[config.mk]
export PLATFORM = ihp-sg13g2
export DESIGN_NAME = chirp_sweep_sequencer_flat
export DESIGN_NICKNAME = d
export VERILOG_FILES = /design/src/rtl/chirp_sweep_sequencer_if.sv /design/src/rtl/chirp_sweep_sequencer.sv /design/src/flat_wrapper.sv
export SDC_FILE = /design/constraint.sdc
export NUM_CORES = 1
export LEC_CHECK = 0
export ABC_AREA = 1
export BUFFER_PORTS_ARGS = -buffer_cell sg13g2_buf_2
export CAP_MARGIN = 20
export CORE_MARGIN = 20
export CORE_UTILIZATION = 30
export CTS_BUF_LIST = sg13g2_buf_8
export DETAILED_ROUTE_END_ITERATION = 12
export SLEW_MARGIN = 5
export SYNTH_ARGS = -nofsm -noshare
export SYNTH_HDL_FRONTEND = slang
export SYNTH_SLANG_ARGS = --single-unit
export TNS_END_PERCENT = 10
[constraint.sdc]
create_clock -name clk -period 4.7 [get_ports clk]
set_input_delay 0.705 -clock clk [delete_from_list [all_inputs] [get_ports clk]]
set_output_delay 0.705 -clock clk [all_outputs]
set_load 0.01 [all_outputs]
[src/rtl/chirp_sweep_sequencer_if.sv]
// Control/status bundle for chirp_sweep_sequencer.
// master: the controller side (config, start/stop, observes status).
// slave : the sequencer itself.
interface chirp_sweep_sequencer_if #(
  parameter int C_ADD_W = 14
);
  logic               cfg_we;
  logic [1:0]         cfg_addr;
  logic [15:0]        cfg_dat;
  logic               start;
  logic               stop;
  logic               busy;
  logic [C_ADD_W-1:0] add;
  logic               dir;
  logic               sweep_ee;
  logic               frame_done;
  logic               meas_gate;

  modport master (
    output cfg_we, cfg_addr, cfg_dat, start, stop,
    input  busy, add, dir, sweep_ee, frame_done, meas_gate
  );

  modport slave (
    input  cfg_we, cfg_addr, cfg_dat, start, stop,
    output busy, add, dir, sweep_ee, frame_done, meas_gate
  );
endinterface

[src/rtl/chirp_sweep_sequencer.sv]
// FMCW chirp sequencer: drives the phase increment for the sine-table wave
// generator, sweeping between programmable MIN/MAX with a u4.12 STEP, a
// settle time at each end, and an optional frame count.
// Optional feature macro: SSWFMCW_SAW_EN (sawtooth sweep; default triangle).
module chirp_sweep_sequencer #(
  parameter int C_ADD_W   = 14,
  parameter int C_FRAC_W  = 12,
  parameter int C_MIN_RST = 13631,
  parameter int C_MAX_RST = 14331
) (
  input logic                    clk,
  input logic                    rst,
  chirp_sweep_sequencer_if.slave bus
);

  localparam int ACC_W  = C_ADD_W + C_FRAC_W;
  localparam int STEP_W = 16;

  localparam logic [2:0] S_IDLE   = 3'd0;
  localparam logic [2:0] S_SET_UP = 3'd1;
  localparam logic [2:0] S_UP     = 3'd2;
  localparam logic [2:0] S_SET_DN = 3'd3;
  localparam logic [2:0] S_DOWN   = 3'd4;

  // configuration registers
  logic [C_ADD_W-1:0] min_r;
  logic [C_ADD_W-1:0] max_r;
  logic [STEP_W-1:0]  step_r;
  logic [7:0]         frames_r;
  logic [7:0]         settle_r;

  // sequencer state
  logic [2:0]       state, state_nx;
  logic [ACC_W-1:0] acc, acc_nx;
  logic [7:0]       settle_cnt, settle_nx;
  logic [7:0]       frame_ctr, frame_nx;
  logic             stop_pend, stop_nx;
  logic             sweep_ee_r, ee_nx;
  logic             frame_done_r, fd_nx;

  // derived arithmetic
  logic [STEP_W-1:0] step_eff;
  logic [ACC_W:0]    step_ext;
  logic [ACC_W-1:0]  min_fx;
  logic [ACC_W-1:0]  max_fx;
  logic [ACC_W:0]    up_sum;
  logic [ACC_W:0]    dn_lim;
  logic [ACC_W-1:0]  dn_dif;
  logic              up_hit;
  logic              dn_hit;
  logic              settle_done;
  logic [7:0]        frame_inc;
  logic              end_frame;
  logic              start_ok;

  // Arithmetic helpers. The down-limit test is done as acc <= MIN+STEP so
  // that the subtraction never has to wrap below zero.
  always_comb begin
    step_eff    = (step_r == '0) ? STEP_W'(1) : step_r;
    step_ext    = (ACC_W+1)'(step_eff);
    min_fx      = {min_r, {C_FRAC_W{1'b0}}};
    max_fx      = {max_r, {C_FRAC_W{1'b0}}};
    up_sum      = {1'b0, acc} + step_ext;
    dn_lim      = {1'b0, min_fx} + step_ext;
    dn_dif      = acc - step_ext[ACC_W-1:0];
    up_hit      = (up_sum >= {1'b0, max_fx});
    dn_hit      = ({1'b0, acc} <= dn_lim);
    settle_done = (settle_cnt == settle_r);
    frame_inc   = frame_ctr + 8'd1;
    end_frame   = stop_pend || ((frames_r != '0) && (frame_inc == frames_r));
    start_ok    = bus.start && (min_r < max_r);
  end

  // Config register writes, accepted only while idle.
  always_ff @(posedge clk) begin
    if (rst) begin
      min_r    <= C_ADD_W'(C_MIN_RST);
      max_r    <= C_ADD_W'(C_MAX_RST);
      step_r   <= STEP_W'(1);
      frames_r <= '0;
      settle_r <= '0;
    end else if (bus.cfg_we && (state == S_IDLE)) begin
      case (bus.cfg_addr)
        2'd0: min_r <= bus.cfg_dat[C_ADD_W-1:0];
        2'd1: max_r <= bus.cfg_dat[C_ADD_W-1:0];
        2'd2: step_r <= bus.cfg_dat;
        default: begin
          frames_r <= bus.cfg_dat[15:8];
          settle_r <= bus.cfg_dat[7:0];
        end
      endcase
    end
  end

  // Next-state and accumulator update for the sweep FSM.
  always_comb begin
    state_nx  = state;
    acc_nx    = acc;
    settle_nx = settle_cnt;
    frame_nx  = frame_ctr;
    stop_nx   = stop_pend || (bus.stop && (state != S_IDLE));
    ee_nx     = 1'b0;
    fd_nx     = 1'b0;

    case (state)
      S_IDLE: begin
        stop_nx = 1'b0;
        acc_nx  = min_fx;
        if (start_ok) begin
          state_nx  = S_SET_UP;
          settle_nx = '0;
          frame_nx  = '0;
        end
      end

      S_SET_UP: begin
        acc_nx = min_fx;
        if (settle_done) begin
          state_nx  = S_UP;
          settle_nx = '0;
        end else begin
          settle_nx = settle_cnt + 8'd1;
        end
      end

      S_UP: begin
        if (up_hit) begin
          ee_nx     = 1'b1;
          settle_nx = '0;
`ifdef SSWFMCW_SAW_EN
          // Sawtooth: the turnaround is also the frame end.
          acc_nx   = min_fx;
          fd_nx    = 1'b1;
          frame_nx = frame_inc;
          if (end_frame) begin
            state_nx = S_IDLE;
            stop_nx  = 1'b0;
          end else begin
            state_nx = S_SET_UP;
          end
`else
          acc_nx   = max_fx;
          state_nx = S_SET_DN;
`endif
        end else begin
          acc_nx = up_sum[ACC_W-1:0];
        end
      end

`ifdef SSWFMCW_SAW_EN
      // No down-chirp states in sawtooth mode.
`else
      S_SET_DN: begin
        acc_nx = max_fx;
        if (settle_done) begin
          state_nx  = S_DOWN;
          settle_nx = '0;
        end else begin
          settle_nx = settle_cnt + 8'd1;
        end
      end

      S_DOWN: begin
        if (dn_hit) begin
          acc_nx    = min_fx;
          fd_nx     = 1'b1;
          frame_nx  = frame_inc;
          settle_nx = '0;
          if (end_frame) begin
            state_nx = S_IDLE;
            stop_nx  = 1'b0;
          end else begin
            state_nx = S_SET_UP;
          end
        end else begin
          acc_nx = dn_dif;
        end
      end
`endif

      default: begin
        state_nx = S_IDLE;
        acc_nx   = min_fx;
        stop_nx  = 1'b0;
      end
    endcase
  end

  // State registers; reset restores IDLE with acc at the reset MIN.
  always_ff @(posedge clk) begin
    if (rst) begin
      state        <= S_IDLE;
      acc          <= {C_ADD_W'(C_MIN_RST), {C_FRAC_W{1'b0}}};
      settle_cnt   <= '0;
      frame_ctr    <= '0;
      stop_pend    <= 1'b0;
      sweep_ee_r   <= 1'b0;
      frame_done_r <= 1'b0;
    end else begin
      state        <= state_nx;
      acc          <= acc_nx;
      settle_cnt   <= settle_nx;
      frame_ctr    <= frame_nx;
      stop_pend    <= stop_nx;
      sweep_ee_r   <= ee_nx;
      frame_done_r <= fd_nx;
    end
  end

  assign bus.add        = acc[ACC_W-1:C_FRAC_W];
  assign bus.busy       = (state != S_IDLE);
  assign bus.meas_gate  = (state == S_UP) || (state == S_DOWN);
`ifdef SSWFMCW_SAW_EN
  assign bus.dir        = 1'b0;
`else
  assign bus.dir        = (state == S_SET_DN) || (state == S_DOWN);
`endif
  assign bus.sweep_ee   = sweep_ee_r;
  assign bus.frame_done = frame_done_r;

endmodule
[src/flat_wrapper.sv]
// flat-port wrapper written by rule: the top's interface ports become plain ports
module chirp_sweep_sequencer_flat 
#(
  parameter int C_ADD_W   = 14,
  parameter int C_FRAC_W  = 12,
  parameter int C_MIN_RST = 13631,
  parameter int C_MAX_RST = 14331
)
  (clk, rst, bus_cfg_we, bus_cfg_addr, bus_cfg_dat, bus_start, bus_stop, bus_busy, bus_add, bus_dir, bus_sweep_ee, bus_frame_done, bus_meas_gate);
  chirp_sweep_sequencer_if #(.C_ADD_W(C_ADD_W)) bus_i ();
  input logic clk;
  input logic rst;
  input wire logic [$bits(bus_i.cfg_we)-1:0] bus_cfg_we;
  input wire logic [$bits(bus_i.cfg_addr)-1:0] bus_cfg_addr;
  input wire logic [$bits(bus_i.cfg_dat)-1:0] bus_cfg_dat;
  input wire logic [$bits(bus_i.start)-1:0] bus_start;
  input wire logic [$bits(bus_i.stop)-1:0] bus_stop;
  output wire logic [$bits(bus_i.busy)-1:0] bus_busy;
  output wire logic [$bits(bus_i.add)-1:0] bus_add;
  output wire logic [$bits(bus_i.dir)-1:0] bus_dir;
  output wire logic [$bits(bus_i.sweep_ee)-1:0] bus_sweep_ee;
  output wire logic [$bits(bus_i.frame_done)-1:0] bus_frame_done;
  output wire logic [$bits(bus_i.meas_gate)-1:0] bus_meas_gate;
  assign bus_i.cfg_we = bus_cfg_we;
  assign bus_i.cfg_addr = bus_cfg_addr;
  assign bus_i.cfg_dat = bus_cfg_dat;
  assign bus_i.start = bus_start;
  assign bus_i.stop = bus_stop;
  assign bus_busy = bus_i.busy;
  assign bus_add = bus_i.add;
  assign bus_dir = bus_i.dir;
  assign bus_sweep_ee = bus_i.sweep_ee;
  assign bus_frame_done = bus_i.frame_done;
  assign bus_meas_gate = bus_i.meas_gate;
  chirp_sweep_sequencer #(.C_ADD_W(C_ADD_W), .C_FRAC_W(C_FRAC_W), .C_MIN_RST(C_MIN_RST), .C_MAX_RST(C_MAX_RST)) u_core (.clk(clk), .rst(rst), .bus(bus_i));
endmodule
[ihp-sg13g2_excerpts/config.mk]
# From ihp-sg13g2/config.mk (excerpt)
# The design's config.mk overrides what is set with ?=.
export DONT_USE_CELLS += \
sg13g2_lgcp_1 \
sg13g2_sighold \
sg13g2_slgcp_1 \
sg13g2_dfrbp_2
export MIN_ROUTING_LAYER    ?= Metal2
export MAX_ROUTING_LAYER    ?= Metal5
[ihp-sg13g2_excerpts/tech.lef]
# From ihp-sg13g2/lef/sg13g2_tech.lef (excerpt)
LAYER Metal1
  TYPE ROUTING ;
  DIRECTION HORIZONTAL ;
  PITCH 0.42 ;
  WIDTH 0.16 ;
END Metal1
LAYER Metal2
  TYPE ROUTING ;
  DIRECTION VERTICAL ;
  PITCH 0.48 ;
  WIDTH 0.20 ;
END Metal2
LAYER Metal3
  TYPE ROUTING ;
  DIRECTION HORIZONTAL ;
  PITCH 0.42 ;
  WIDTH 0.20 ;
END Metal3
LAYER Metal4
  TYPE ROUTING ;
  DIRECTION VERTICAL ;
  PITCH 0.48 ;
  WIDTH 0.20 ;
END Metal4
LAYER Metal5
  TYPE ROUTING ;
  DIRECTION HORIZONTAL ;
  PITCH 0.42 ;
  WIDTH 0.20 ;
END Metal5
# From ihp-sg13g2/lef/sg13g2_stdcell.lef (excerpt)
SITE CoreSite
  CLASS CORE ;
  SIZE 0.48 BY 3.78 ;
END CoreSite
[ihp-sg13g2_excerpts/setRC.tcl]
# From ihp-sg13g2/setRC.tcl (excerpt)
# kohm/um and pF/um, for estimates until the routed wires are extracted.
set_layer_rc -layer Metal2 -resistance 2.53519E-03 -capacitance 1.69121E-04
set_layer_rc -layer Metal3 -resistance 1.54329E-03 -capacitance 1.82832E-04
set_layer_rc -layer Metal4 -resistance 6.31424E-04 -capacitance 1.66454E-04
set_layer_rc -layer Metal5 -resistance 6.84051E-04 -capacitance 8.57431E-05
set_wire_rc -signal -resistance 2.07259E-03 -capacitance 1.73072E-04
set_wire_rc -clock -resistance 2.48603E-03 -capacitance 1.44812E-04
[ihp-sg13g2_excerpts/cells.lib]
/* Excerpt of the cell library that the flow read, with its values unchanged. It holds, for a
   selection of cell families, the type with the most total area after synthesis. Some cells of the
   worst setup path after layout are included. Delay tables are given for some arcs of that path,
   cut to the rows and columns near its slews and loads. Further tables are examples, with their
   first few index points only. Other cells, attributes and tables are omitted. */
/* ihp-sg13g2/lib/sg13g2_stdcell_typ_1p20V_25C.lib */
library (sg13g2_stdcell_typ_1p20V_25C) {
  delay_model : table_lookup;
  capacitive_load_unit (1,pf);
  leakage_power_unit : "1pW";
  time_unit : "1ns";
  voltage_unit : "1V";
  nom_temperature : 25;
  nom_voltage : 1.2;
  operating_conditions (sg13g2_stdcell_typ_1p20V_25C) {
    process : 1;
    temperature : 25;
    voltage : 1.2;
  }
  lu_table_template (TIMING_DELAY_7x7ds1) {
    variable_1 : input_net_transition;
    variable_2 : total_output_net_capacitance;
  }
  power_lut_template (passive_POWER_7x1ds1) {
    variable_1 : input_transition_time;
  }
  cell (sg13g2_a21oi_1) {
    area : 9.072;
    cell_leakage_power : 114.477;
    pin (Y) {
      direction : "output";
      function : "!((A1*A2)+B1)";
      timing () {
        related_pin : "A1";
        timing_sense : negative_unate;
        timing_type : combinational;
        cell_rise (TIMING_DELAY_7x7ds1) {
          index_1 ("0.0186, 0.0966");
          index_2 ("0.001, 0.0234");
          values ( \
            "0.0469102, 0.178703", \
            "0.0726478, 0.211162" \
          );
        }
      }
    }
    pin (A1) {
      direction : "input";
      capacitance : 0.00301392;
    }
    pin (A2) {
      direction : "input";
      capacitance : 0.00304949;
    }
    pin (B1) {
      direction : "input";
      capacitance : 0.00287829;
    }
  }
  cell (sg13g2_buf_1) {
    area : 7.2576;
    pin (X) {
      direction : "output";
      function : "A";
      timing () {
        related_pin : "A";
        timing_sense : positive_unate;
        timing_type : combinational;
        cell_rise (TIMING_DELAY_7x7ds1) {
          index_1 ("0.0966, 0.174");
          index_2 ("0.039, 0.0648");
          values ( \
            "0.192875, 0.26469", \
            "0.214343, 0.286279" \
          );
        }
      }
    }
    pin (A) {
      direction : "input";
      capacitance : 0.00226339;
    }
  }
  cell (sg13g2_dfrbpq_1) {
    area : 48.9888;
    cell_leakage_power : 510.516;
    pin (Q) {
      direction : "output";
      function : "IQ";
    }
    pin (CLK) {
      direction : "input";
      capacitance : 0.00276968;
      internal_power () {
        rise_power (passive_POWER_7x1ds1) {
          index_1 ("0.0186, 0.0966, 0.174");
          values ( \
            "0.0110468, 0.0106605, 0.0106869" \
          );
        }
      }
    }
    pin (D) {
      direction : "input";
      capacitance : 0.00141962;
    }
    pin (RESET_B) {
      direction : "input";
      capacitance : 0.00508666;
    }
    ff (IQ,IQN) {
      clear : "RESET_B'";
      clocked_on : "CLK";
      next_state : "D";
    }
  }
  cell (sg13g2_inv_1) {
    area : 5.4432;
    pin (Y) {
      direction : "output";
      function : "!(A)";
      timing () {
        related_pin : "A";
        timing_sense : negative_unate;
        timing_type : combinational;
        cell_fall (TIMING_DELAY_7x7ds1) {
          index_1 ("0.0186, 0.0966");
          index_2 ("0.001, 0.0234");
          values ( \
            "0.0198838, 0.0721482", \
            "0.0396842, 0.11785" \
          );
        }
      }
    }
    pin (A) {
      direction : "input";
      capacitance : 0.00286745;
    }
  }
  cell (sg13g2_nand2_1) {
    area : 7.2576;
    cell_leakage_power : 81.2456;
    pin (Y) {
      direction : "output";
      function : "!(A*B)";
    }
    pin (A) {
      direction : "input";
      capacitance : 0.00288593;
    }
    pin (B) {
      direction : "input";
      capacitance : 0.00297812;
    }
  }
  cell (sg13g2_nand2_2) {
    area : 10.8864;
    pin (Y) {
      direction : "output";
      function : "!(A*B)";
      timing () {
        related_pin : "A";
        timing_sense : negative_unate;
        timing_type : combinational;
        cell_rise (TIMING_DELAY_7x7ds1) {
          index_1 ("0.0186, 0.0966, 0.174");
          index_2 ("0.001, 0.0468");
          values ( \
            "0.0204448, 0.0866931", \
            "0.0389719, 0.129352", \
            "0.0479238, 0.162963" \
          );
        }
      }
    }
    pin (A) {
      direction : "input";
      capacitance : 0.00559162;
    }
    pin (B) {
      direction : "input";
      capacitance : 0.00571313;
    }
  }
  cell (sg13g2_nor2_1) {
    area : 7.2576;
    pin (Y) {
      direction : "output";
      function : "!(A+B)";
      timing () {
        related_pin : "A";
        timing_sense : negative_unate;
        timing_type : combinational;
        cell_fall (TIMING_DELAY_7x7ds1) {
          index_1 ("0.0966, 0.174");
          index_2 ("0.001, 0.0234");
          values ( \
            "0.0514367, 0.123247", \
            "0.0665129, 0.158645" \
          );
        }
      }
    }
    pin (A) {
      direction : "input";
      capacitance : 0.00304068;
    }
    pin (B) {
      direction : "input";
      capacitance : 0.00291906;
    }
  }
}
# == The excerpt's cells in the synthesized netlist ==
# synth_cells_by_type
lib_cell,count,total_area_um2
dfrbpq_1,108,5290.8
nand2_1,209,1516.8
a21oi_1,125,1134.0
nor2_1,132,958.0
inv_1,173,941.7
buf_1,48,348.4
nand2_2,23,250.4
types not in the excerpt (27),385,4266.6
all cells,1203,14706.7

# == Slew, load and delay along the final worst setup path ==
# Loads are pin plus wire capacitance. Wire resistance can move a delay away from a plain table lookup.
# layout_launch
path_kind,register -> register
launch_clock_arrival_ns,0.2401
# layout_path_arcs
lib_cell,pins,edge_in_out,wire_delay_in_ns,in_slew_ns,fanout,load_cap_pF,cell_delay_ns
dfrbpq_1,CLK -> Q,rise -> fall,0.0000,0.0386,6,0.0283,0.2294
nor2_2,A -> Y,fall -> rise,0.0003,0.0923,1,0.0044,0.0727
nand2_1,A -> Y,rise -> fall,0.0000,0.0471,1,0.0115,0.0855
nor2_2,A -> Y,fall -> rise,0.0002,0.0783,1,0.0099,0.0860
nand2_2,B -> Y,rise -> fall,0.0002,0.0615,1,0.0065,0.0595
nand2_2,A -> Y,fall -> rise,0.0001,0.0452,5,0.0195,0.0567
nand3_1,A -> Y,rise -> fall,0.0001,0.0558,3,0.0150,0.1447
nand2_2,A -> Y,fall -> rise,0.0001,0.1534,1,0.0074,0.0606
nand2_2,A -> Y,rise -> fall,0.0000,0.0483,3,0.0137,0.0657
nand2_2,A -> Y,fall -> rise,0.0001,0.0714,1,0.0068,0.0435
nand2_2,A -> Y,rise -> fall,0.0001,0.0388,3,0.0132,0.0613
nand2_2,A -> Y,fall -> rise,0.0001,0.0554,2,0.0150,0.0528
[11 not listed],-,-,-,-,-,-,-
nor3_2,C -> Y,fall -> rise,0.0006,0.3632,4,0.0231,0.2397
nand2_2,A -> Y,rise -> fall,0.0005,0.2172,2,0.0073,0.0864
nand2_1,A -> Y,fall -> rise,0.0000,0.0638,2,0.0082,0.0596
inv_1,A -> Y,rise -> fall,0.0001,0.0507,2,0.0080,0.0475
a21oi_1,A1 -> Y,fall -> rise,0.0001,0.0355,2,0.0119,0.1171
nor2_1,A -> Y,rise -> fall,0.0001,0.1232,1,0.0037,0.0662
nor2b_1,A -> Y,fall -> rise,0.0000,0.0416,2,0.0103,0.0989
nand3_1,C -> Y,rise -> fall,0.0000,0.1028,6,0.0339,0.2882
inv_2,A -> Y,fall -> rise,0.0007,0.2935,7,0.0434,0.1870
buf_1,A -> X,rise -> rise,0.0019,0.1680,8,0.0446,0.2276
nand3_1,A -> Y,rise -> fall,0.0007,0.1870,1,0.0038,0.1087
a21oi_1,A1 -> Y,fall -> rise,0.0000,0.0824,1,0.0021,0.0750
# layout_path_end
arrival_ns,3.9178
required_ns,4.8121
path_slack_ns,0.8943

==> key figures <==
Synth
  – Largest family of logic cells by synthesized area: simple AND/OR/NAND/NOR gates
  – Synth Area per Inst: 12.2 um2
  – Synth Flop Type: dfrbpq_1
  – Synth unique cells: 34
  – Compound-Gate Fraction of Synth Area: 17.3%
  – Cells after Synth: 1203
  – Simple-gate share of the synthesized area: 29.4%
  – Ys Warns: 1
  – Xor and xnor fraction of the mapped netlist area: ~5.7%
  – Mux cell area share after synthesis: 0%
  – Post-synth top area share: 36.0%
  – Leading area contributor after synthesis: dfrbpq_1
  – Sequential area share after synthesis: 36.0%
  – Mapped Area: between 10000 and 15000 um2
  – Main area contributors after synthesis: dfrbpq_1, nand2_1, a21oi_1, nor2_1, inv_1
  – Register bit total from synthesis: 108

Clocking
  – Post-CTS Hold Fix Bufs: 0
  – CTS Buffer Depth: 2
  – Post_cts resized: 0
  – Clk slew on worst S/H paths: around 40 ps
  – Post-CTS setup buffers: 0
  – CTS tree: built
  – Cts bufs inserted: 17
  – CTS Root Cell: buf_8
  – CTS Sinks: 108
  – H-tree depth: 4
  – Worst skew pair latency: approximately 240 ps

Timing
  – Rel. slew slack: between 80 and 90%
  – Final setup viols: 0
  – Final min period: 3810 ps
  – Least-Margin Pin Slew: 499 ps
  – Crit share post-route: 81.0%
  – FMAX: approximately 260 MHz
  – Worst clock skew: ~7.6 ps
  – RSZ-0062 raised after global routing: false
  – Number of max-fanout violations in the final report: 1
  – Setup TNS: 0 ps
  – Max-slew violation count: 0
  – Hold Vio Cnt, Final: 0

Global route
  – Initial antenna violation count: 0
  – Vias in the first global route: 7854
  – Largest net degree at the start of global routing: 17
  – GR Util All Layers: 6.43%
  – First-pass GRT wire length: 51400 um
  – GRT overflow: 0

Flow run
  – Max-cap check violation count: 0

Place
  – DP Wirelength: 26900 um
  – Inst Count DP: about 1.3k
  – GPL Wtd Cong: approximately 0.47
  – Port bufs: 41

Routing
  – Post-DRT Antenna Nets: 0
  – Via density: 5.87
  – DR pass1 iterations: 4
  – Post-DR wirelength/cell: 24.2 um
  – DRT iter0 DRCs: just over 500
  – Max Used Layer: Metal4
  – Wire length on Metal4: 1620 um
  – WL Metal2: 17000 um
  – Drc violations: 0
  – Metal3 wire len: 14200 um
  – Via count: 7943
  – Post-Route WL: between 30000 and 40000 um

Setup path
  – Max stage delay cell, worst path: nand4_1
  – Crit path capture type: flop
  – CP Class: flop to flop
  – CP required: 4810 ps
  – Arrival time worst endpoint: 3920 ps
  – CP Max Fanout: 8
  – CP max stage delay: 320 ps
  – Most used cell, CP: nand2_2
  – Startpoint types: flop

Cells and area
  – Antenna Cells: 0
  – Most frequent cells in the layout: nand2_1, inv_1, nor2_1
  – Post-route insts no fill: 1353
  – Commonest non-fill, non-tap cell in the layout: nand2_1
  – Syn-to-layout area delta: 8.33%
  – Share of cells above drive strength 1: 8.06%
  – Nets: 1374

Floorplanning
  – Core area: 47600 um2
  – Die Width: between 200 and 300 um
  – Chip Height: 261 um
  – Initial core utilization: 30.9%
  – # Taps: 0
  – I/O pin count: 42
  – Number of cell rows: 57
  – Die area: 68300 um2

Outcome
  – Failing checks: max-fanout violations
  – Status: complete, but fails checks

Pwr
  – P_leak: 2.01 uW
  – Power density cells: just under 200 nW/um2
  – Maximum vdd drop: ~3.0 mV

Hold path
  – Worst min path class: flop to flop
## cells by family (layout without fill, tap and decap cells)
| kind of cell | after synthesis | count (layout) |
|---|---|---|
| xor+xnor | 58 | 58 |
| simple gates | 524 | 524 |
| buf+inv | 245 | 288 |
| other cells | 1 | 108 |
| compound gates | 267 | 267 |
| flops | 108 | 108 |
## through the flow
step                      cell area (um2)  utilization (%)  setup WS, ps  hold slack [ps]  total power [uW]
after detailed placement            15500             32.6           904              300              2670
after global routing                15900             33.5           464              325              3380
after CTS                           15900             33.5           886              310              3190
after floorplan                     15500                -          1950              275              2410
final                               15900             33.5           894              302              3170
after global placement              15500             32.6          1080              294              2650
## path summary, 6_finish.rpt
kind                                        start                               to  slack, ps  depth (start not counted)
setup / recovery   u_core.step_r[13]$_SDFFE_PP0P_         u_core.acc[5]$_SDFF_PP0_        890                         34
hold / removal    u_core.settle_r[0]$_SDFFE_PP0P_  u_core.settle_r[0]$_SDFFE_PP0P_        300                          2
setup reg to reg   u_core.step_r[13]$_SDFFE_PP0P_         u_core.acc[5]$_SDFF_PP0_        890                         34
hold reg to reg   u_core.settle_r[0]$_SDFFE_PP0P_  u_core.settle_r[0]$_SDFFE_PP0P_        300                          2
## critical path, delay by kind of cell, from the launching register on
kind                   cells  cell delay (ps)
buffers and inverters      3              470
AND/OR/NAND/NOR           29             2800
flip-flops                 1              230
AO/OA/AOI/OAI              2              190
## routing by layer
layer | vias up | GRT usage [%]
Metal4 | 0 | 0.170
Metal5 | - | 0
Metal1 | 4169 | -
Metal3 | 230 | 10.0
Metal2 | 3544 | 16.2
## flip-flops by register name (all words and copies together), names as in the netlist, 3 cells and up
name / flops
u_core.settle_r: 8
u_core.min_r: 14
u_core.frame_ctr: 8
u_core.settle_cnt: 8
u_core.max_r: 14
u_core.state: 3
u_core.step_r: 16
u_core.frames_r: 8
u_core.acc: 26
## cells in the mapped netlist (14+ instances only)
cell type / n
nor2_1: 132
a21oi_1: 125
nor2_2: 14
nand4_1: 32
nand2b_1: 14
dfrbpq_1: 108
inv_1: 173
nand2_2: 23
a22oi_1: 22
o21ai_1: 102
nand3_1: 57
buf_1: 48
xnor2_1: 47
nand2_1: 209
## cell type report
cell class              instances  area [um2]
clock inverters                 4        21.8
multi-input cells             849        7720
inverters                     182        1030
repair buffers                 85         691
flip-flops and latches        108        5290
fillers                      3266       31600
tie cells                     108         784
clock buffers                  17         401
## where the power goes
| part | switching (uW) | total, uW | internal, uW |
|---|---|---|---|
| clock | 241 | 509 | 267 |
| combinational | 757 | 1140 | 384 |
| sequential | 94.2 | 1520 | 1420 |
(Power assumes the default switching activity.)
